The PDK used here is ASAP7 with modified .lib files: the timing, capacitance and power values were changed, while the .lef, .gds and wire RC files are unchanged. All results below are for the modified .lib, and differ from what the original PDK gives.

==> config.mk <==
export PLATFORM = asap7
export DESIGN_NAME = vblank_mem_arbiter
export DESIGN_NICKNAME = d
export VERILOG_FILES = /design/src/rtl/vblank_mem_arbiter.sv
export SDC_FILE = /design/constraint.sdc
export NUM_CORES = 1
export LEC_CHECK = 0
export BC_NLDM_LIB_FILES = /design/modified/asap7sc7p5t_AO_RVT_FF_nldm_211120.lib /design/modified/asap7sc7p5t_INVBUF_RVT_FF_nldm_220122.lib /design/modified/asap7sc7p5t_OA_RVT_FF_nldm_211120.lib /design/modified/asap7sc7p5t_SIMPLE_RVT_FF_nldm_211120.lib /design/modified/asap7sc7p5t_SEQ_RVT_FF_nldm_220123.lib
export BUFFER_PORTS_ARGS = -buffer_cell BUFx2_ASAP7_75t_R
export CAP_MARGIN = 25
export CORE_MARGIN = 1.5
export CORE_UTILIZATION = 34
export CORNER = BC
export CTS_BUF_LIST = BUFx8_ASAP7_75t_R
export CTS_CLUSTER_DIAMETER = 40
export DETAILED_ROUTE_END_ITERATION = 7
export GPL_TIMING_DRIVEN = 0
export PLACE_DENSITY_LB_ADDON = 0.15
export SLEW_MARGIN = 10
export SYNTH_ARGS = -nofsm -noshare
export SYNTH_HDL_FRONTEND = slang
export SYNTH_SLANG_ARGS = --single-unit
export TNS_END_PERCENT = 10
==> constraint.sdc <==
# times in ps, capacitances in fF
create_clock -name clk -period 306 [get_ports clk]
set_input_delay 30.6 -clock clk [delete_from_list [all_inputs] [get_ports clk]]
set_output_delay 30.6 -clock clk [all_outputs]
set_load 1 [all_outputs]
==> src/rtl/vblank_mem_arbiter.sv <==
// Single-port RAM arbiter: the display reader owns the port during active video,
// and N_REQ update requesters share it round-robin in bursts inside vertical blank.
module vblank_mem_arbiter #(
  parameter int N_REQ        = 4,
  parameter int ADDR_W       = 16,
  parameter int DATA_W       = 12,
  parameter int MAX_BURST    = 8,
  parameter int WIN_END_LINE = 626
) (
  input  logic                     clk,
  input  logic                     rst_n,
  input  logic [10:0]              vcount,
  input  logic                     vblnk,
  input  logic                     disp_en,
  input  logic [ADDR_W-1:0]        disp_addr,
  input  logic [N_REQ-1:0]         req,
  input  logic [N_REQ-1:0]         req_we,
  input  logic [N_REQ*ADDR_W-1:0]  req_addr,
  input  logic [N_REQ*DATA_W-1:0]  req_wdata,
  output logic [N_REQ-1:0]         gnt,
  output logic                     mem_en,
  output logic                     mem_we,
  output logic [ADDR_W-1:0]        mem_addr,
  output logic [DATA_W-1:0]        mem_wdata,
  output logic                     win_open,
  output logic                     overrun
);

  localparam int IDX_W = (N_REQ > 1) ? $clog2(N_REQ) : 1;
  localparam int CNT_W = $clog2(MAX_BURST + 1);
  localparam logic [CNT_W-1:0] LAST_BEAT = CNT_W'(MAX_BURST - 1);

  typedef enum logic [1:0] {DISPLAY, ARB, GRANT} state_t;

  state_t            state, state_nxt;
  logic [IDX_W-1:0]  rr_ptr, rr_ptr_nxt;
  logic [IDX_W-1:0]  cur, cur_nxt;
  logic [CNT_W-1:0]  beat_cnt, beat_cnt_nxt;
  logic [N_REQ-1:0]  gnt_nxt;
  logic              mem_en_nxt, mem_we_nxt, overrun_nxt;
  logic [ADDR_W-1:0] mem_addr_nxt;
  logic [DATA_W-1:0] mem_wdata_nxt;
  logic              window;
  logic              beat, release_now;

  logic [ADDR_W-1:0] addr_arr  [N_REQ];
  logic [DATA_W-1:0] wdata_arr [N_REQ];

  for (genvar g = 0; g < N_REQ; g++) begin : g_unpack
    assign addr_arr[g]  = req_addr[g*ADDR_W +: ADDR_W];
    assign wdata_arr[g] = req_wdata[g*DATA_W +: DATA_W];
  end

  assign window = vblnk && (vcount <= 11'(WIN_END_LINE));

  // Round-robin pick: lowest requester at or above rr_ptr, else lowest overall (wrap).
  logic             hit_hi, hit_any;
  logic [IDX_W-1:0] pick_hi, pick_any, pick;

  always_comb begin
    hit_hi   = 1'b0;
    hit_any  = 1'b0;
    pick_hi  = '0;
    pick_any = '0;
    for (int i = N_REQ - 1; i >= 0; i--) begin
      if (req[i]) begin
        hit_any  = 1'b1;
        pick_any = IDX_W'(i);
        if (IDX_W'(i) >= rr_ptr) begin
          hit_hi  = 1'b1;
          pick_hi = IDX_W'(i);
        end
      end
    end
    pick = hit_hi ? pick_hi : pick_any;
  end

  always_comb begin
    state_nxt     = state;
    gnt_nxt       = gnt;
    cur_nxt       = cur;
    rr_ptr_nxt    = rr_ptr;
    beat_cnt_nxt  = beat_cnt;
    mem_en_nxt    = 1'b0;
    mem_we_nxt    = 1'b0;
    mem_addr_nxt  = mem_addr;
    mem_wdata_nxt = mem_wdata;
    overrun_nxt   = overrun | (win_open & ~window & (|req));
    beat          = 1'b0;
    release_now   = 1'b0;

    case (state)
      DISPLAY: begin
        gnt_nxt      = '0;
        mem_en_nxt   = disp_en;
        mem_addr_nxt = disp_addr;
        if (window) state_nxt = ARB;
      end
      ARB: begin
        gnt_nxt = '0;
        if (!window) begin
          state_nxt = DISPLAY;
        end else if (hit_any) begin
          gnt_nxt      = N_REQ'(1) << pick;
          cur_nxt      = pick;
          beat_cnt_nxt = '0;
          state_nxt    = GRANT;
        end
      end
      GRANT: begin
        // A beat still goes out on the cycle the window closes.
        beat = req[cur];
        if (beat) begin
          mem_en_nxt    = 1'b1;
          mem_we_nxt    = req_we[cur];
          mem_addr_nxt  = addr_arr[cur];
          mem_wdata_nxt = wdata_arr[cur];
          beat_cnt_nxt  = beat_cnt + 1'b1;
        end
        release_now = !beat || (beat_cnt == LAST_BEAT) || !window;
        if (release_now) begin
          gnt_nxt    = '0;
          rr_ptr_nxt = (cur == IDX_W'(N_REQ - 1)) ? '0 : cur + 1'b1;
          state_nxt  = window ? ARB : DISPLAY;
        end
      end
      default: begin
        gnt_nxt   = '0;
        state_nxt = DISPLAY;
      end
    endcase
  end

  always_ff @(posedge clk or negedge rst_n) begin
    if (!rst_n) begin
      state     <= DISPLAY;
      gnt       <= '0;
      cur       <= '0;
      rr_ptr    <= '0;
      beat_cnt  <= '0;
      mem_en    <= 1'b0;
      mem_we    <= 1'b0;
      mem_addr  <= '0;
      mem_wdata <= '0;
      win_open  <= 1'b0;
      overrun   <= 1'b0;
    end else begin
      state     <= state_nxt;
      gnt       <= gnt_nxt;
      cur       <= cur_nxt;
      rr_ptr    <= rr_ptr_nxt;
      beat_cnt  <= beat_cnt_nxt;
      mem_en    <= mem_en_nxt;
      mem_we    <= mem_we_nxt;
      mem_addr  <= mem_addr_nxt;
      mem_wdata <= mem_wdata_nxt;
      win_open  <= window;
      overrun   <= overrun_nxt;
    end
  end

endmodule

==> asap7_excerpts/config.mk <==
# From asap7/config.mk (excerpt)
# A value set with ?= is a default, which the design's own settings replace.
export DONT_USE_CELLS          = *x1p*_ASAP7* *xp*_ASAP7*
export DONT_USE_CELLS          += SDF* ICG*
export MIN_ROUTING_LAYER       ?= M2
export MIN_CLK_ROUTING_LAYER   ?= M4
export MAX_ROUTING_LAYER       ?= M7
==> asap7_excerpts/tech.lef <==
# From asap7/lef/asap7_tech_1x_201209.lef (excerpt)
LAYER M2
  TYPE ROUTING ;
  DIRECTION HORIZONTAL ;
  WIDTH 0.018 ;
  PITCH 0.045 0.036 ;
END M2
LAYER M3
  TYPE ROUTING ;
  DIRECTION VERTICAL ;
  PITCH 0.036 ;
  WIDTH 0.018 ;
END M3
LAYER M4
  TYPE ROUTING ;
  DIRECTION HORIZONTAL ;
  PITCH 0.048 ;
  WIDTH 0.024 ;
END M4
LAYER M5
  TYPE ROUTING ;
  DIRECTION VERTICAL ;
  PITCH 0.048 ;
  WIDTH 0.024 ;
END M5
LAYER M6
  TYPE ROUTING ;
  DIRECTION HORIZONTAL ;
  PITCH 0.064 ;
  WIDTH 0.032 ;
END M6
LAYER M7
  TYPE ROUTING ;
  DIRECTION VERTICAL ;
  PITCH 0.064 ;
  WIDTH 0.032 ;
  TYPE ROUTING ;
  DIRECTION VERTICAL ;
END M7
# From asap7/lef/asap7sc7p5t_28_R_1x_220121a.lef (excerpt)
SITE asap7sc7p5t
  CLASS CORE ;
  SIZE 0.054 BY 0.270 ;
END asap7sc7p5t
==> asap7_excerpts/setRC.tcl <==
# From asap7/setRC.tcl (excerpt)
# kohm/um and fF/um, for estimates until the routed wires are extracted.
set_layer_rc -layer M2 -resistance 4.62311E-02 -capacitance 1.84542E-01
set_layer_rc -layer M3 -resistance 3.63251E-02 -capacitance 1.53955E-01
set_layer_rc -layer M4 -resistance 2.03083E-02 -capacitance 1.89434E-01
set_layer_rc -layer M5 -resistance 1.93005E-02 -capacitance 1.71593E-01
set_layer_rc -layer M6 -resistance 1.18619E-02 -capacitance 1.76146E-01
set_layer_rc -layer M7 -resistance 1.25311E-02 -capacitance 1.47030E-01
set_wire_rc -signal -resistance 3.23151E-02 -capacitance 1.73323E-01
set_wire_rc -clock -resistance 5.13971E-02 -capacitance 1.44549E-01
==> asap7_excerpts/modified/cells.lib <==
/* modified .lib: these are not the original PDK's values */
/* Excerpt of the modified library that the flow read. It holds, for a selection of cell families,
   the type with the most instances after synthesis of the first run. It also covers part of the
   worst setup path after layout of the first run. Some of that path's arcs have their delay table,
   with only the index points near the path's slews and loads. Where several tables fit an arc's
   edges, the slowest sets its delay; tables that set no delay on this path are left out. Further
   tables are examples, with their first few index points only. Units and nominal conditions, the
   same in each file, are given once. Other cells, attributes and tables are omitted. */
/* /design/modified/asap7sc7p5t_AO_RVT_FF_nldm_211120.lib (modified) */
library (asap7sc7p5t_AO_RVT_FF_nldm_211120) {
  delay_model : table_lookup;
  capacitive_load_unit (1,ff);
  leakage_power_unit : "1pW";
  time_unit : "1ps";
  voltage_unit : "1V";
  nom_voltage : 0.77;
  lu_table_template (delay_template_7x7_x1) {
    variable_1 : input_net_transition;
    variable_2 : total_output_net_capacitance;
  }
  power_lut_template (power_template_7x7_x1) {
    variable_1 : input_transition_time;
    variable_2 : total_output_net_capacitance;
  }
  cell (AO21x1_ASAP7_75t_R) {
    area : 0.08748;
    leakage_power () {
      value : 123.843;
    }
    pin (Y) {
      direction : output;
      function : "(A1 * A2) + (B)";
      max_capacitance : 46.08;
      internal_power () {
        related_pin : "B";
        when : "(!A1 * !A2)";
        rise_power (power_template_7x7_x1) {
          index_1 ("5, 10");
          index_2 ("0.72, 1.44");
          values ( \
            "0.1283, 0.134336", \
            "0.122139, 0.127106" \
          );
        }
      }
    }
    pin (A1) {
      direction : input;
      capacitance : 0.76881;
      rise_capacitance : 0.76881;
      fall_capacitance : 0.75838;
    }
    pin (A2) {
      direction : input;
      capacitance : 0.786375;
      rise_capacitance : 0.786375;
      fall_capacitance : 0.786161;
    }
    pin (B) {
      direction : input;
      capacitance : 0.786734;
      rise_capacitance : 0.777254;
      fall_capacitance : 0.786734;
    }
  }
  cell (AOI21x1_ASAP7_75t_R) {
    area : 0.11664;
    pin (Y) {
      direction : output;
      function : "(!A1 * !B) + (!A2 * !B)";
      max_capacitance : 23.04;
      timing () {
        related_pin : "B";
        timing_sense : negative_unate;
        timing_type : combinational;
        when : "(A1 * !A2)";
        cell_rise (delay_template_7x7_x1) {
          index_1 ("5, 10, 20");
          index_2 ("0.72, 1.44, 2.88");
          values ( \
            "6.0594, 7.57623, 10.5832", \
            "7.23567, 8.77008, 11.7591", \
            "9.15544, 11.0838, 14.3054" \
          );
        }
      }
    }
    pin (A1) {
      direction : input;
      capacitance : 1.53734;
      rise_capacitance : 1.51687;
      fall_capacitance : 1.53734;
    }
    pin (A2) {
      direction : input;
      capacitance : 1.35131;
      rise_capacitance : 1.35016;
      fall_capacitance : 1.35131;
    }
    pin (B) {
      direction : input;
      capacitance : 1.53961;
      rise_capacitance : 1.53961;
      fall_capacitance : 1.53652;
    }
  }
}
/* /design/modified/asap7sc7p5t_INVBUF_RVT_FF_nldm_220122.lib (modified) */
library (asap7sc7p5t_INVBUF_RVT_FF_nldm_211120) {
  lu_table_template (delay_template_7x7_x1) {
    variable_1 : input_net_transition;
    variable_2 : total_output_net_capacitance;
  }
  cell (BUFx12f_ASAP7_75t_R) {
    area : 0.26244;
    pin (Y) {
      direction : output;
      function : "A";
      max_capacitance : 368.64;
      timing () {
        related_pin : "A";
        timing_sense : positive_unate;
        timing_type : combinational;
        cell_fall (delay_template_7x7_x1) {
          index_1 ("10, 20");
          index_2 ("5.76, 11.52");
          values ( \
            "12.1922, 13.7306", \
            "14.8409, 16.3912" \
          );
        }
      }
    }
    pin (A) {
      direction : input;
      capacitance : 2.54971;
      rise_capacitance : 2.54971;
      fall_capacitance : 2.54497;
    }
  }
  cell (BUFx2_ASAP7_75t_R) {
    area : 0.0729;
    leakage_power () {
      value : 179.176;
    }
    pin (Y) {
      direction : output;
      function : "A";
      max_capacitance : 92.16;
    }
    pin (A) {
      direction : input;
      capacitance : 0.565501;
      rise_capacitance : 0.565501;
      fall_capacitance : 0.565172;
    }
  }
  cell (BUFx6f_ASAP7_75t_R) {
    area : 0.1458;
    pin (Y) {
      direction : output;
      function : "A";
      max_capacitance : 184.32;
      timing () {
        related_pin : "A";
        timing_sense : positive_unate;
        timing_type : combinational;
        cell_fall (delay_template_7x7_x1) {
          index_1 ("5, 10, 20");
          index_2 ("5.76, 11.52, 23.04");
          values ( \
            "11.6978, 14.1097, 18.3881", \
            "13.186, 15.6156, 19.8854", \
            "15.9145, 18.2996, 22.5671" \
          );
        }
      }
    }
    pin (A) {
      direction : input;
      capacitance : 1.3065;
      rise_capacitance : 1.3065;
      fall_capacitance : 1.30303;
    }
  }
  cell (INVx1_ASAP7_75t_R) {
    area : 0.04374;
    leakage_power () {
      value : 71.4295;
    }
    pin (Y) {
      direction : output;
      function : "!A";
      max_capacitance : 46.08;
      timing () {
        related_pin : "A";
        timing_sense : negative_unate;
        timing_type : combinational;
        cell_fall (delay_template_7x7_x1) {
          index_1 ("20, 40");
          index_2 ("1.44, 2.88, 5.76");
          values ( \
            "5.99452, 8.47175, 12.537", \
            "7.67985, 11.0296, 16.0774" \
          );
        }
      }
    }
    pin (A) {
      direction : input;
      capacitance : 0.943528;
      rise_capacitance : 0.943476;
      fall_capacitance : 0.943528;
    }
  }
}
/* /design/modified/asap7sc7p5t_OA_RVT_FF_nldm_211120.lib (modified) */
library (asap7sc7p5t_OA_RVT_FF_nldm_211120) {
  lu_table_template (delay_template_7x7_x1) {
    variable_1 : input_net_transition;
    variable_2 : total_output_net_capacitance;
  }
  power_lut_template (power_template_7x7_x1) {
    variable_1 : input_transition_time;
    variable_2 : total_output_net_capacitance;
  }
  cell (OA211x2_ASAP7_75t_R) {
    area : 0.11664;
    leakage_power () {
      value : 253.8;
    }
    pin (Y) {
      direction : output;
      function : "(A1 * B * C) + (A2 * B * C)";
      max_capacitance : 92.16;
      timing () {
        related_pin : "C";
        timing_sense : positive_unate;
        timing_type : combinational;
        when : "(A1 * A2 * B)";
        cell_fall (delay_template_7x7_x1) {
          index_1 ("5, 10, 20");
          index_2 ("1.44, 2.88");
          values ( \
            "27.958, 30.9495", \
            "29.5307, 32.5359", \
            "32.9098, 35.9201" \
          );
        }
      }
      internal_power () {
        related_pin : "C";
        when : "(!A1 * A2 * B)";
        rise_power (power_template_7x7_x1) {
          index_1 ("5, 10, 20");
          index_2 ("1.44, 2.88");
          values ( \
            "0.171728, 0.176218", \
            "0.170136, 0.174473", \
            "0.168159, 0.171824" \
          );
        }
      }
    }
    pin (A1) {
      direction : input;
      capacitance : 0.546578;
      rise_capacitance : 0.542005;
      fall_capacitance : 0.546578;
    }
    pin (A2) {
      direction : input;
      capacitance : 0.576123;
      rise_capacitance : 0.575768;
      fall_capacitance : 0.576123;
    }
    pin (B) {
      direction : input;
      capacitance : 0.441387;
      rise_capacitance : 0.441387;
      fall_capacitance : 0.434594;
    }
    pin (C) {
      direction : input;
      capacitance : 0.451734;
      rise_capacitance : 0.451734;
      fall_capacitance : 0.443533;
    }
  }
  cell (OA21x2_ASAP7_75t_R) {
    area : 0.10206;
    pin (Y) {
      direction : output;
      function : "(A1 * B) + (A2 * B)";
      max_capacitance : 92.16;
      timing () {
        related_pin : "A2";
        timing_sense : positive_unate;
        timing_type : combinational;
        cell_fall (delay_template_7x7_x1) {
          index_1 ("5, 10, 20");
          index_2 ("1.44, 2.88, 5.76");
          values ( \
            "17.3975, 19.9571, 24.2044", \
            "18.8365, 21.3436, 25.5871", \
            "21.9264, 24.4456, 28.6794" \
          );
        }
      }
    }
    pin (A1) {
      direction : input;
      capacitance : 0.624541;
      rise_capacitance : 0.616221;
      fall_capacitance : 0.624541;
    }
    pin (A2) {
      direction : input;
      capacitance : 0.654975;
      rise_capacitance : 0.654975;
      fall_capacitance : 0.654905;
    }
    pin (B) {
      direction : input;
      capacitance : 0.642684;
      rise_capacitance : 0.642684;
      fall_capacitance : 0.635545;
    }
  }
}
/* /design/modified/asap7sc7p5t_SIMPLE_RVT_FF_nldm_211120.lib (modified) */
library (asap7sc7p5t_SIMPLE_RVT_FF_nldm_250407) {
  lu_table_template (delay_template_7x7) {
    variable_1 : input_net_transition;
    variable_2 : total_output_net_capacitance;
  }
  cell (AND2x2_ASAP7_75t_R) {
    area : 0.08748;
    cell_leakage_power : 212.938;
    leakage_power () {
      value : 212.938;
    }
    pin (Y) {
      direction : output;
      function : "(A * B)";
      max_capacitance : 92.16;
      timing () {
        related_pin : "A";
        timing_sense : positive_unate;
        timing_type : combinational;
        cell_rise (delay_template_7x7) {
          index_1 ("5, 10, 20");
          index_2 ("1.44, 2.88, 5.76");
          values ( \
            "8.64928, 10.1303, 12.6851", \
            "9.2266, 10.7062, 13.2576", \
            "10.2569, 11.7444, 14.3033" \
          );
        }
      }
    }
    pin (A) {
      direction : input;
      capacitance : 0.735185;
      rise_capacitance : 0.735185;
      fall_capacitance : 0.720507;
    }
    pin (B) {
      direction : input;
      capacitance : 0.750114;
      rise_capacitance : 0.748981;
      fall_capacitance : 0.750114;
    }
  }
  cell (NAND2x1_ASAP7_75t_R) {
    area : 0.08748;
    cell_leakage_power : 89.0878;
    leakage_power () {
      value : 89.0878;
    }
    pin (Y) {
      direction : output;
      function : "(!A) + (!B)";
      max_capacitance : 46.08;
      timing () {
        related_pin : "A";
        timing_sense : negative_unate;
        timing_type : combinational;
        cell_rise (delay_template_7x7) {
          index_1 ("5, 10, 20");
          index_2 ("0.72, 1.44, 2.88");
          values ( \
            "6.82435, 8.58634, 12.0114", \
            "8.2667, 10.0392, 13.4876", \
            "10.819, 12.928, 16.5123" \
          );
        }
      }
    }
    pin (A) {
      direction : input;
      capacitance : 1.07898;
      rise_capacitance : 1.07898;
      fall_capacitance : 1.04531;
    }
    pin (B) {
      direction : input;
      capacitance : 1.08055;
      rise_capacitance : 1.07894;
      fall_capacitance : 1.08055;
    }
  }
  cell (NOR2x1_ASAP7_75t_R) {
    area : 0.08748;
    cell_leakage_power : 61.4697;
    leakage_power () {
      value : 61.4697;
    }
    pin (Y) {
      direction : output;
      function : "(!A * !B)";
      max_capacitance : 46.08;
      timing () {
        related_pin : "A";
        timing_sense : negative_unate;
        timing_type : combinational;
        cell_rise (delay_template_7x7) {
          index_1 ("5, 10");
          index_2 ("0.72, 1.44, 2.88");
          values ( \
            "4.05001, 5.1776, 7.38302", \
            "4.77748, 5.94106, 8.15752" \
          );
        }
      }
    }
    pin (A) {
      direction : input;
      capacitance : 1.40538;
      rise_capacitance : 1.35805;
      fall_capacitance : 1.40538;
    }
    pin (B) {
      direction : input;
      capacitance : 1.42441;
      rise_capacitance : 1.42441;
      fall_capacitance : 1.42188;
    }
  }
  cell (OR2x2_ASAP7_75t_R) {
    area : 0.08748;
    cell_leakage_power : 139.907;
    leakage_power () {
      value : 139.907;
    }
    pin (Y) {
      direction : output;
      function : "(A) + (B)";
      max_capacitance : 92.16;
      timing () {
        related_pin : "A";
        timing_sense : positive_unate;
        timing_type : combinational;
        cell_rise (delay_template_7x7) {
          index_1 ("5, 10");
          index_2 ("1.44, 2.88, 5.76");
          values ( \
            "14.1409, 16.4726, 20.5832", \
            "15.686, 18.0117, 22.1299" \
          );
        }
      }
    }
    pin (A) {
      direction : input;
      capacitance : 0.832473;
      rise_capacitance : 0.814191;
      fall_capacitance : 0.832473;
    }
    pin (B) {
      direction : input;
      capacitance : 0.829461;
      rise_capacitance : 0.829461;
      fall_capacitance : 0.828633;
    }
  }
  cell (TIEHIx1_ASAP7_75t_R) {
    area : 0.04374;
    cell_leakage_power : 0.968628;
    leakage_power () {
      value : 0.968628;
    }
    pin (H) {
      direction : output;
      function : "1";
    }
  }
  cell (XNOR2x2_ASAP7_75t_R) {
    area : 0.16038;
    cell_leakage_power : 196.044;
    leakage_power () {
      value : 196.044;
    }
    pin (Y) {
      direction : output;
      function : "(A * B) + (!A * !B)";
      max_capacitance : 92.16;
      timing () {
        related_pin : "A";
        timing_sense : non_unate;
        timing_type : combinational;
        cell_rise (delay_template_7x7) {
          index_1 ("5, 10, 20");
          index_2 ("1.44, 2.88");
          values ( \
            "18.8691, 20.9325", \
            "19.9205, 21.9888", \
            "21.7607, 23.8263" \
          );
        }
      }
    }
    pin (A) {
      direction : input;
      capacitance : 1.07142;
      rise_capacitance : 1.06507;
      fall_capacitance : 1.07142;
    }
    pin (B) {
      direction : input;
      capacitance : 1.0042;
      rise_capacitance : 1.0042;
      fall_capacitance : 0.909035;
    }
  }
}
/* /design/modified/asap7sc7p5t_SEQ_RVT_FF_nldm_220123.lib (modified) */
library (asap7sc7p5t_SEQ_RVT_FF_nldm_220123) {
  lu_table_template (delay_template_7x7) {
    variable_1 : input_net_transition;
    variable_2 : total_output_net_capacitance;
  }
  power_lut_template (passive_power_template_7x1) {
    variable_1 : input_transition_time;
  }
  cell (DFFASRHQNx1_ASAP7_75t_R) {
    area : 0.37908;
    leakage_power () {
      value : 226.898;
    }
    pin (QN) {
      direction : output;
      function : "IQN";
      max_capacitance : 46.08;
      timing () {
        related_pin : "CLK";
        timing_sense : non_unate;
        timing_type : rising_edge;
        cell_rise (delay_template_7x7) {
          index_1 ("5, 10, 20");
          index_2 ("2.88, 5.76");
          values ( \
            "50.4729, 61.0219", \
            "52.1384, 62.6852", \
            "55.0898, 65.6399" \
          );
        }
      }
    }
    pin (CLK) {
      direction : input;
      capacitance : 0.633972;
      rise_capacitance : 0.633972;
      fall_capacitance : 0.633727;
      internal_power () {
        when : "(!D * !RESETN * !SETN * !QN)";
        rise_power (passive_power_template_7x1) {
          index_1 ("5, 10, 20");
          values ( \
            "0.317775, 0.313177, 0.308723" \
          );
        }
      }
    }
    pin (D) {
      direction : input;
      capacitance : 0.785521;
      rise_capacitance : 0.785521;
      fall_capacitance : 0.781844;
    }
    pin (RESETN) {
      direction : input;
      capacitance : 1.01167;
      rise_capacitance : 1.01167;
      fall_capacitance : 1.00838;
    }
    pin (SETN) {
      direction : input;
      capacitance : 1.46722;
      rise_capacitance : 1.46426;
      fall_capacitance : 1.46722;
    }
    ff (IQN,IQNN) {
      clear : "!SETN";
      clocked_on : "CLK";
      next_state : "!D";
      preset : "!RESETN";
    }
  }
}
(results with the modified .lib)
### The excerpt's cells in the synthesized netlist of the first run

Cells by type
* INVx1: count 97, area of all instances 4.243 um^2
* AO21x1: count 58, area of all instances 5.074 um^2
* OA211x2: count 49, area of all instances 5.715 um^2
* DFFASRHQNx1: count 46, area of all instances 17.438 um^2
* NAND2x1: count 39, area of all instances 3.412 um^2
* OA21x2: count 37, area of all instances 3.776 um^2
* AND2x2: count 30, area of all instances 2.624 um^2
* BUFx2: count 19, area of all instances 1.385 um^2
* OR2x2: count 18, area of all instances 1.575 um^2
* AOI21x1: count 17, area of all instances 1.983 um^2
* BUFx6f: count 6, area of all instances 0.875 um^2
* BUFx12f: count 2, area of all instances 0.525 um^2
* NOR2x1: count 2, area of all instances 0.175 um^2
* XNOR2x2: count 1, area of all instances 0.160 um^2
* TIEHIx1: count 1, area of all instances 0.044 um^2
* other types (17): count 42, area of all instances 4.972 um^2
* total: count 464, area of all instances 53.975 um^2

### Worst setup path after layout of the first run, arc by arc

Loads are pin plus wire capacitance. Wire resistance can move a delay away from a plain table lookup.

* path type: register to register
* launch clock arrival: 33.0 ps

Arcs
* DFFASRHQNx1: pins CLK to QN, edge in and out rise to rise, wire delay to the input 0.0 ps, input transition 12.2 ps, output load 4.04 fF, arc delay 56.9 ps
* INVx1: pins A to Y, edge in and out rise to fall, wire delay to the input 0.3 ps, input transition 38.3 ps, output load 3.21 fF, arc delay 11.2 ps
* OA211x2: pins C to Y, edge in and out fall to fall, wire delay to the input 0.2 ps, input transition 14.8 ps, output load 1.33 fF, arc delay 30.9 ps
* BUFx6f: pins A to Y, edge in and out fall to fall, wire delay to the input 0.1 ps, input transition 11.1 ps, output load 6.13 fF, arc delay 13.4 ps
* OA21x2: pins A1 to Y, edge in and out fall to fall, wire delay to the input 0.6 ps, input transition 8.1 ps, output load 1.51 fF, arc delay 18.3 ps
* BUFx6f: pins A to Y, edge in and out fall to fall, wire delay to the input 0.1 ps, input transition 8.5 ps, output load 10.73 fF, arc delay 14.1 ps
* BUFx12f: pins A to Y, edge in and out fall to fall, wire delay to the input 1.8 ps, input transition 13.2 ps, output load 8.42 fF, arc delay 13.1 ps
* OA21x2: pins A2 to Y, edge in and out fall to fall, wire delay to the input 1.8 ps, input transition 9.4 ps, output load 1.71 fF, arc delay 19.1 ps
* AOI21x1: pins B to Y, edge in and out fall to rise, wire delay to the input 0.2 ps, input transition 9.4 ps, output load 0.89 fF, arc delay 7.4 ps

* arrival time: 222.6 ps
* data required time: 324.4 ps
* setup slack: 101.8 ps

(results with the modified .lib)
==> flow_summary.yaml, run 1 <==
detailed_routing:
  ant_nets: 0
  vias_per_cell: 6.32
  dr.pass1.iters: 4
  num_vias: 5005
  drt_first_iter_violations: 88
  wl_um: 1630
  route.detailed.drc: 0
  wl_per_cell_um: 2.06
final_layout:
  final-seq-area_um2: 17.4
  final_layout_size_suffix_gt1_share_pct: 51.4
  syn_to_final_growth_pct: 35.3
  fin_util_pct: 46.7
  fin_area_um2: 73.0
  fin_nets: 852
  n_antenna_cell: 0
  layoutNonFillerInstCount: 792
  nFillCells: 891
  multi_input_area_um2: 28.9
synth:
  syn_area_per_cell_um2: 0.116
  yosys_warnings: 1
  synth_top_area_share_pct: 32.3
  synth_flop_cell: "DFFASRHQNx1"
  netlist.top_cell.by_area: "DFFASRHQNx1"
  synth_area_um2: 54.0
  ys_top_cells_by_count: "INVx1 (97), AO21x1 (58), OA211x2 (49), DFFASRHQNx1 (46), NAND2x1 (39)"
  synthArstFlopShare_pct: 100
  synth_most_common_cell: "INVx1"
  synth_area_leaders: "DFFASRHQNx1 (32%), OA211x2 (11%), AO21x1 (9.4%)"
  synth_cell_types: 32
  synth_seq_cells: 46
  syn_inst: 464
  ys_seq_area_share_pct: 32.3
place:
  port-buffer-count: 185
  dp_slack_ps: 105
  place_area_um2: 72.1
  place_congestion: 0.557
  dp_hpwl_um: 1330
  place_inst: 786
sta:
  slew_viol_final: 0
  fin_crit_ps: 204
  skew_ps: 1.78
  layout_setup_ws_ps: 102
  tightest_slew_ps: 181
  fin_hold_ws_ps: 9.38
  max_slew_margin_pct: 43.3
  rsz0062_at_grt: "false"
  max_freq_ghz: 4.90
  fin_tns_setup_ps: 0
  setup_violations: 0
  period_share_pct: 66.7
  hold_violations: 0
floorplanning:
  die-area_um2: 243
  core_um2: 156
  fp.dieW_um: 15.6
  chipHeight_um: 15.6
  initial_core_util_pct: 34.5
  ios: 187
  rows: 46
clock_network:
  path_clk_slew_ps: 12
  h-tree-depth: 2
  cts_resized: 0
  clock-sinks: 46
  clock_path_buffers: 2
  cts_made_buffers: 5
  cts_tree: "done"
  root_buffer: "BUFx8"
  clk_latency_ps: 33
  post_cts.repair.setup_buffers: 0
  cts_hold_buf: 0
flow_run:
  cap_viol_max_count: 0
power:
  clockPowerShare_pct: 14.2
  pwr-share-comb_pct: 58.9
  p_sw_share_pct: 45.4
  max-vdd-ir-drop_uv: 3790
  p_leak_nw: 77.0
  p_switching_mw: 0.419
  cellPowerDensity_mw_per_mm2: 12600
  p_int_mw: 0.503
  total_power_mw: 0.922
  p_seq_share_pct: 26.9
grt:
  track_usage_pct: 8.03
  grt_pass1_vias: 4928
  grt_pass1_wl_um: 2490
  grt_overflow: 0
  grt_max_degree: 47
setup_path:
  end_kind: "register"
  worstSetupPathType: "register to register"
  cp_data_arrival_time_ps: 223
  startpoint_type: "register"
  critPathMaxFanout: 10
  required_ps: 324
  crit_chain: "INVx1, OA211x2, BUFx6f, OA21x2, BUFx6f, BUFx12f, OA21x2, AOI21x1"
  cp_slowest_stage_delay_ps: 57
  critical_path.slowest_cell: "DFFASRHQNx1"
hold_path:
  hold_class: "primary input to register"
run_status:
  outcome: "finished, final reports clean"
==> layer usage <==
| metal | track usage, % | up-vias | routed length (µm) |
|---|---|---|---|
| M7 | 0 | - | 0 |
| M6 | 0 | 0 | 0 |
| M5 | 4.52 | 2 | 148 |
| M4 | 3.66 | 117 | 186 |
| M3 | 14.3 | 343 | 674 |
| M2 | 17.3 | 2590 | 622 |
| M1 | - | 1953 | - |
==> area by class of cell <==
type,instances,area share (%)
Multi-Input combinational cell,287,39.6
Sequential cell,46,23.9
Timing Repair Buffer,185,18.5
Inverter,97,5.81
Buffer,33,4.57
Tap cell,92,3.67
Tie cell,46,2.76
Clock buffer,5,1.20
Clock inverter,1,0.0599
==> path summary, 6_finish.rpt <==
path                               startpoint                        to  slack [ps]  cells after the start
setup / recovery           cur[1]$_DFFE_PN0P_   mem_addr[3]$_DFFE_PN0P_         102                      8
hold / removal                        disp_en          mem_en$_DFF_PN0_           9                      2
setup reg to reg           cur[1]$_DFFE_PN0P_   mem_addr[3]$_DFFE_PN0P_         102                      8
hold reg to reg             overrun$_DFF_PN0_         overrun$_DFF_PN0_          41                      1
max in group asynchronous               rst_n  mem_wdata[0]$_DFFE_PN0P_         244                      1
min in group asynchronous               rst_n  mem_addr[11]$_DFFE_PN0P_          23                      1
==> cell families (layout without fill, tap and decap cells) <==
family          Yosys count  count (layout)  share of synthesized area, %
simple gates            107             107                          18.0
compound gates          179             179                          35.3
buf+inv                 130             321                          14.0
flops                    46              46                          32.3
xor+xnor                  1               1                         0.297
other cells               1              46                        0.0810
==> registers in the layout, summed over array words and instances (netlist names) <==
signal     flops
gnt            4
state          2
mem_addr      16
mem_wdata     12
win_open       1
mem_we         1
rr_ptr         2
beat_cnt       4
cur            2
overrun        1
mem_en         1
==> power by group through the flow <==
stage | registers, mW | clock network, mW | logic [mW]
2_1_floorplan | 0.249 | 0 | 0.424
3_3_place_gp | 0.252 | 0 | 0.543
3_5_place_dp | 0.252 | 0 | 0.547
4_1_cts | 0.249 | 0.134 | 0.549
5_1_grt | 0.251 | 0.141 | 0.574
6_report | 0.248 | 0.131 | 0.543
==> critical path: cells and delay by family, from the launching register on <==
kind / cells / cell delay, ps
flops: 1 / 57
buf+inv: 4 / 52
compound gates: 4 / 76
==> layout by cell type (no fill, tap or decap), types with 3 or more instances in the layout <==
master and count:
AND2x2 30, AND3x1 7, AND4x1 3, AO21x1 58
AO221x1 3, AOI21x1 17, BUFx2 204, BUFx3 5
BUFx6f 6, BUFx8 5, DFFASRHQNx1 46, INVx1 98
NAND2x1 39, OA211x2 49, OA21x2 37, OAI21x1 4
OAI22x1 4, OR2x2 18, OR3x1 3, TIEHIx1 46
Power figures use the tool's default switching activity.
==> run 2: changes to the inputs <==
==> constraint.sdc (replaced) <==
# times in ps, capacitances in fF
create_clock -name clk -period 168 [get_ports clk]
set_input_delay 16.8 -clock clk [delete_from_list [all_inputs] [get_ports clk]]
set_output_delay 16.8 -clock clk [all_outputs]
set_load 1 [all_outputs]
(results with the modified .lib)
==> flow_summary.yaml, run 2 (synthesized netlist as in run 1, its figures left out) <==
power:
  p_seq_share_pct: 25.5
  p_int_mw: 0.989
  p_switching_mw: 0.787
  max-vdd-ir-drop_uv: 6030
  clockPowerShare_pct: 14.8
  total_power_mw: 1.78
  cellPowerDensity_mw_per_mm2: 23000
  p_leak_nw: 85.3
  pwr-share-comb_pct: 59.6
  p_sw_share_pct: 44.3
grt:
  grt_pass1_vias: 5084
  grt_overflow: 0
  grt_max_degree: 47
  grt_pass1_wl_um: 2510
  track_usage_pct: 8.02
detailed_routing:
  ant_nets: 0
  dr.pass1.iters: 4
  wl_um: 1640
  route.detailed.drc: 0
  wl_per_cell_um: 1.98
  drt_first_iter_violations: 75
  vias_per_cell: 6.08
  num_vias: 5019
clock_network:
  clock-sinks: 46
  cts_tree: "done"
  h-tree-depth: 2
  cts_made_buffers: 5
  clock_path_buffers: 2
  clk_latency_ps: 33
  root_buffer: "BUFx8"
  path_clk_slew_ps: 13
hold_path:
  hold_start: "vblnk"
  hold_class: "primary input to register"
sta:
  setup_violations: 41
  tightest_slew_ps: 174
  slew_viol_final: 0
  fin_crit_ps: 187
  rsz0062_at_grt: "true"
  layout_setup_ws_ps: -18.9
  skew_ps: 2.29
  max_freq_ghz: 5.35
  period_share_pct: 111
  hold_violations: 0
  max_slew_margin_pct: 45.6
setup_path:
  end_kind: "register"
  crit_buf_inv: 2
  crit_chain: "OA211x2, OA21x2, BUFx6f, BUFx6f, OA21x2, AOI21x1"
  required_ps: 186
  r2r_start: "cur[1]$_DFFE_PN0P_"
  critical_path.slowest_cell: "DFFASRHQNx1"
  startpoint_type: "register"
  critPathMaxFanout: 6
  worstSetupPathType: "register to register"
  cp_slowest_stage_delay_ps: 56
  cp_data_arrival_time_ps: 205
  crit_start: "cur[1]$_DFFE_PN0P_"
  cp_top_family: "compound AO/OA/AOI/OAI gates"
flow_run:
  cap_viol_max_count: 0
place:
  port-buffer-count: 185
  place_congestion: 0.538
  dp_hpwl_um: 1330
  place_area_um2: 72.1
final_layout:
  syn_to_final_growth_pct: 43.1
  final_layout_size_suffix_gt1_share_pct: 54.2
  final_common_cell: "BUFx2"
  fin_area_um2: 77.3
  fin_nets: 884
  top_regs: "mem_addr: 16 flops, mem_wdata: 12 flops"
  layout_common_cells: "BUFx2 (212), INVx1 (97), AO21x1 (58)"
  n_antenna_cell: 0
  top_register: "mem_addr"
  largest_register_ff_count: 16
floorplanning:
  chipHeight_um: 15.6
  die-area_um2: 243
  fp.dieW_um: 15.6
  core_um2: 156
  ios: 187
  rows: 46
  initial_core_util_pct: 34.5
run_status:
  outcome: "complete, but fails checks"
  violations: "negative setup slack"
run 2: cell count changes in the layout (fill, tap and decap cells not counted), sizes merged:
cell	delta
INV	+1
BUF	+33
run 2: metrics by stage:
| stage | setup TNS (ps) | hold slack, ps | setup WS, ps | util, % | std cells |
|---|---|---|---|---|---|
| 6_report | -554 | 3.90 | -18.9 | 49.4 | 826 |
| 5_1_grt | -812 | 4.41 | -24.6 | 49.4 | 826 |
| 4_1_cts | -584 | 2.96 | -19.3 | 48.9 | 819 |
| 3_5_place_dp | -1174 | 31.8 | -36.8 | 46.2 | 786 |
| 3_3_place_gp | -1114 | 31.7 | -35.1 | 46.2 | 786 |
| 2_1_floorplan | -430 | -1.62 | -17.8 | - | 509 |
run 2: final timing paths:
path                                             to  slack [ps]  depth (start not counted)
hold reg to reg                   overrun$_DFF_PN0_          42                          1
setup / recovery           mem_addr[14]$_DFFE_PN0P_         -19                          6
setup reg to reg           mem_addr[14]$_DFFE_PN0P_         -19                          6
hold / removal                   win_open$_DFF_PN0_           4                          3
max in group asynchronous   mem_addr[3]$_DFFE_PN0P_         124                          1
min in group asynchronous        gnt[3]$_DFFE_PN0P_          13                          1
run 2: metal layers:
metal | up-vias | routed length (µm) | track usage [%]
M7 | - | 0 | 0
M6 | 0 | 0 | 0
M5 | 0 | 141 | 4.08
M4 | 120 | 178 | 3.74
M3 | 350 | 741 | 15.7
M2 | 2532 | 576 | 15.9
M1 | 2017 | - | -
run 2: power groups by stage:
stage	Clock [mW]	Sequential, mW	Combinational, mW
final	0.264	0.453	1.06
after global routing	0.279	0.458	1.12
after CTS	0.270	0.454	1.04
after detailed placement	0	0.462	0.986
after global placement	0	0.461	0.978
after floorplan	0	0.453	0.774
run 2: tightest hold or removal path, delay by kind of cell:
kind	cells	cell delay [ps]
and+or+nand+nor	2	23
buffers and inverters	1	9
run 2: cell type report:
| type | count | area (µm²) |
|---|---|---|
| Buffer | 31 | 3.97 |
| Clock buffer | 6 | 1.05 |
| Clock inverter | 2 | 0.102 |
| Fill cell | 943 | 79.0 |
| Inverter | 97 | 4.26 |
| Multi-Input combinational cell | 287 | 29.3 |
| Sequential cell | 46 | 17.4 |
| Tap cell | 92 | 2.68 |
| Tie cell | 46 | 2.01 |
| Timing Repair Buffer | 219 | 16.4 |
run 2: timing repair:
| action | in CTS | in global routing |
|---|---|---|
| resized for setup | 33 | 5 |
| endpoints found under the hold margin | 17 | 0 |
| hold buffers | 17 | 0 |
| endpoints found under the setup margin | 43 | 43 |
| setup buffers | 8 | 7 |
| gates cloned | 2 | 0 |
| pin swaps | 9 | 5 |
==> run 3: changes to the inputs <==
--- a/config.mk
+++ b/config.mk
@@ -14,8 +14,9 @@
 export CTS_BUF_LIST = BUFx8_ASAP7_75t_R
 export CTS_CLUSTER_DIAMETER = 40
 export DETAILED_ROUTE_END_ITERATION = 7
+export GPL_ROUTABILITY_DRIVEN = 0
 export GPL_TIMING_DRIVEN = 0
-export PLACE_DENSITY_LB_ADDON = 0.15
+export PLACE_DENSITY_LB_ADDON = 0.1
 export SLEW_MARGIN = 10
 export SYNTH_ARGS = -nofsm -noshare
 export SYNTH_HDL_FRONTEND = slang
(results with the modified .lib)
==> flow_summary.yaml, run 3 (synthesized netlist as in run 1, its figures left out) <==
place:
  dp_hpwl_um: 1320
  place_area_um2: 72.1
  port-buffer-count: 185
setup_path:
  cp_data_arrival_time_ps: 208
  worstSetupPathType: "register to register"
  reg2reg_slack_ps: -21
  critPathMaxFanout: 6
  startpoint_type: "register"
  crit_start: "cur[0]$_DFFE_PN0P_"
  r2r_start: "cur[0]$_DFFE_PN0P_"
  critical_path.slowest_cell: "DFFASRHQNx1"
  cp_slowest_stage_delay_ps: 46
  reg2reg_to: "mem_addr[4]$_DFFE_PN0P_"
  required_ps: 187
  crit_chain: "BUFx6f, NAND2x1, OA211x2, OA21x2, BUFx6f, BUFx12f, OA21x2, AOI21x1"
  reg2reg_depth: 8
  end_kind: "register"
sta:
  period_share_pct: 112
  fin_hold_ws_ps: 3.86
  fin_crit_ps: 189
  max_slew_margin_pct: 47.6
  setup_violations: 41
  fin_tns_setup_ps: -583
  tightest_slew_ps: 168
  hold_violations: 0
  slew_viol_final: 0
  max_freq_ghz: 5.30
  skew_ps: 1.72
  rsz0062_at_grt: "true"
  layout_setup_ws_ps: -20.8
hold_path:
  hold_class: "primary input to register"
  hold_start: "vblnk"
  min_to: "win_open$_DFF_PN0_"
  worstHoldPathCells: 3
clock_network:
  root_buffer: "BUFx8"
  cts_tree: "done"
  clock-sinks: 46
  clock_path_buffers: 2
  path_clk_slew_ps: 13
  h-tree-depth: 2
  clk_latency_ps: 34
  cts_made_buffers: 5
grt:
  grt_max_degree: 47
  grt_pass1_vias: 5111
  track_usage_pct: 8.14
  grt_pass1_wl_um: 2550
  grt_overflow: 0
flow_run:
  cap_viol_max_count: 0
final_layout:
  largest_register_ff_count: 16
  fin_area_um2: 76.8
  final_layout_size_suffix_gt1_share_pct: 54.1
  fin_util_pct: 49.2
  syn_to_final_growth_pct: 42.3
  final_common_cell: "BUFx2"
  layout_common_cells: "BUFx2 (211), INVx1 (96), AO21x1 (58)"
  top_register: "mem_addr"
  top_regs: "mem_addr: 16 flops, mem_wdata: 12 flops"
  n_antenna_cell: 0
  fin_nets: 881
detailed_routing:
  dr.pass1.iters: 4
  vias_per_cell: 6.21
  ant_nets: 0
  route.detailed.drc: 0
  wl_per_cell_um: 2.01
  wl_um: 1650
  num_vias: 5107
  drt_first_iter_violations: 80
floorplanning:
  core_um2: 156
  initial_core_util_pct: 34.5
  rows: 46
  chipHeight_um: 15.6
  ios: 187
  fp.dieW_um: 15.6
  die-area_um2: 243
power:
  p_leak_nw: 84.6
  cellPowerDensity_mw_per_mm2: 23200
  max-vdd-ir-drop_uv: 7340
run_status:
  outcome: "complete, but fails checks"
  violations: "negative setup slack"
run 3: through the flow:
stage	total power [mW]	cells	setup WS, ps
floorplan	1.23	509	-17.8
global placement	1.45	786	-33.4
detailed placement	1.45	786	-34.2
CTS	1.77	815	-23.0
global route	1.86	822	-25.8
finish	1.78	822	-20.8
run 3: worst max path at each step:
stage | to | slack [ps] | depth (start not counted)
final | mem_addr[4]$_DFFE_PN0P_ | -21 | 8
after global routing | mem_addr[4]$_DFFE_PN0P_ | -26 | 8
after CTS | mem_addr[4]$_DFFE_PN0P_ | -23 | 8
after detailed placement | mem_addr[4]$_DFFE_PN0P_ | -34 | 8
after global placement | mem_addr[3]$_DFFE_PN0P_ | -33 | 8
after floorplan | mem_addr[0]$_DFFE_PN0P_ | -18 | 8
run 3: layout make-up:
class | instances | area (µm²)
sequential | 46 | 17.4
tap | 92 | 2.68
buffer | 31 | 3.83
multi-input combinational | 287 | 29.2
clock buffer | 7 | 1.22
timing repair buffer | 216 | 16.2
tie | 46 | 2.01
fill | 957 | 79.4
inverter | 97 | 4.26
run 3: per-layer routing:
layer | up-vias | global-route usage (%) | wire [µm]
M7 | - | 0 | 0
M1 | 2010 | - | -
M3 | 329 | 15.0 | 704
M5 | 2 | 3.93 | 126
M2 | 2650 | 17.7 | 644
M6 | 0 | 0 | 0
M4 | 116 | 3.43 | 175
run 3: worst max-delay path, delay by kind of cell, from the launching register on:
family,cells,cell delay [ps]
compound gates,4,79
flops,1,46
buf+inv,3,41
simple gates,1,5
run 3: report_power, final:
part / switching, mW / leakage [nW] / total, mW / internal [mW]
combinational: 0.577 / 76.3 / 1.06 / 0.480
clock: 0.157 / 2.19 / 0.275 / 0.117
sequential: 0.0537 / 6.08 / 0.451 / 0.397
total: 0.789 / 84.6 / 1.78 / 0.994
run 3: timing repair:
action	in CTS	in global routing
hold buffers	17	0
setup buffers	6	7
endpoints found under the setup margin	43	43
endpoints found under the hold margin	17	0
gates resized for setup	29	5
pin swaps	11	5
gates cloned	1	0
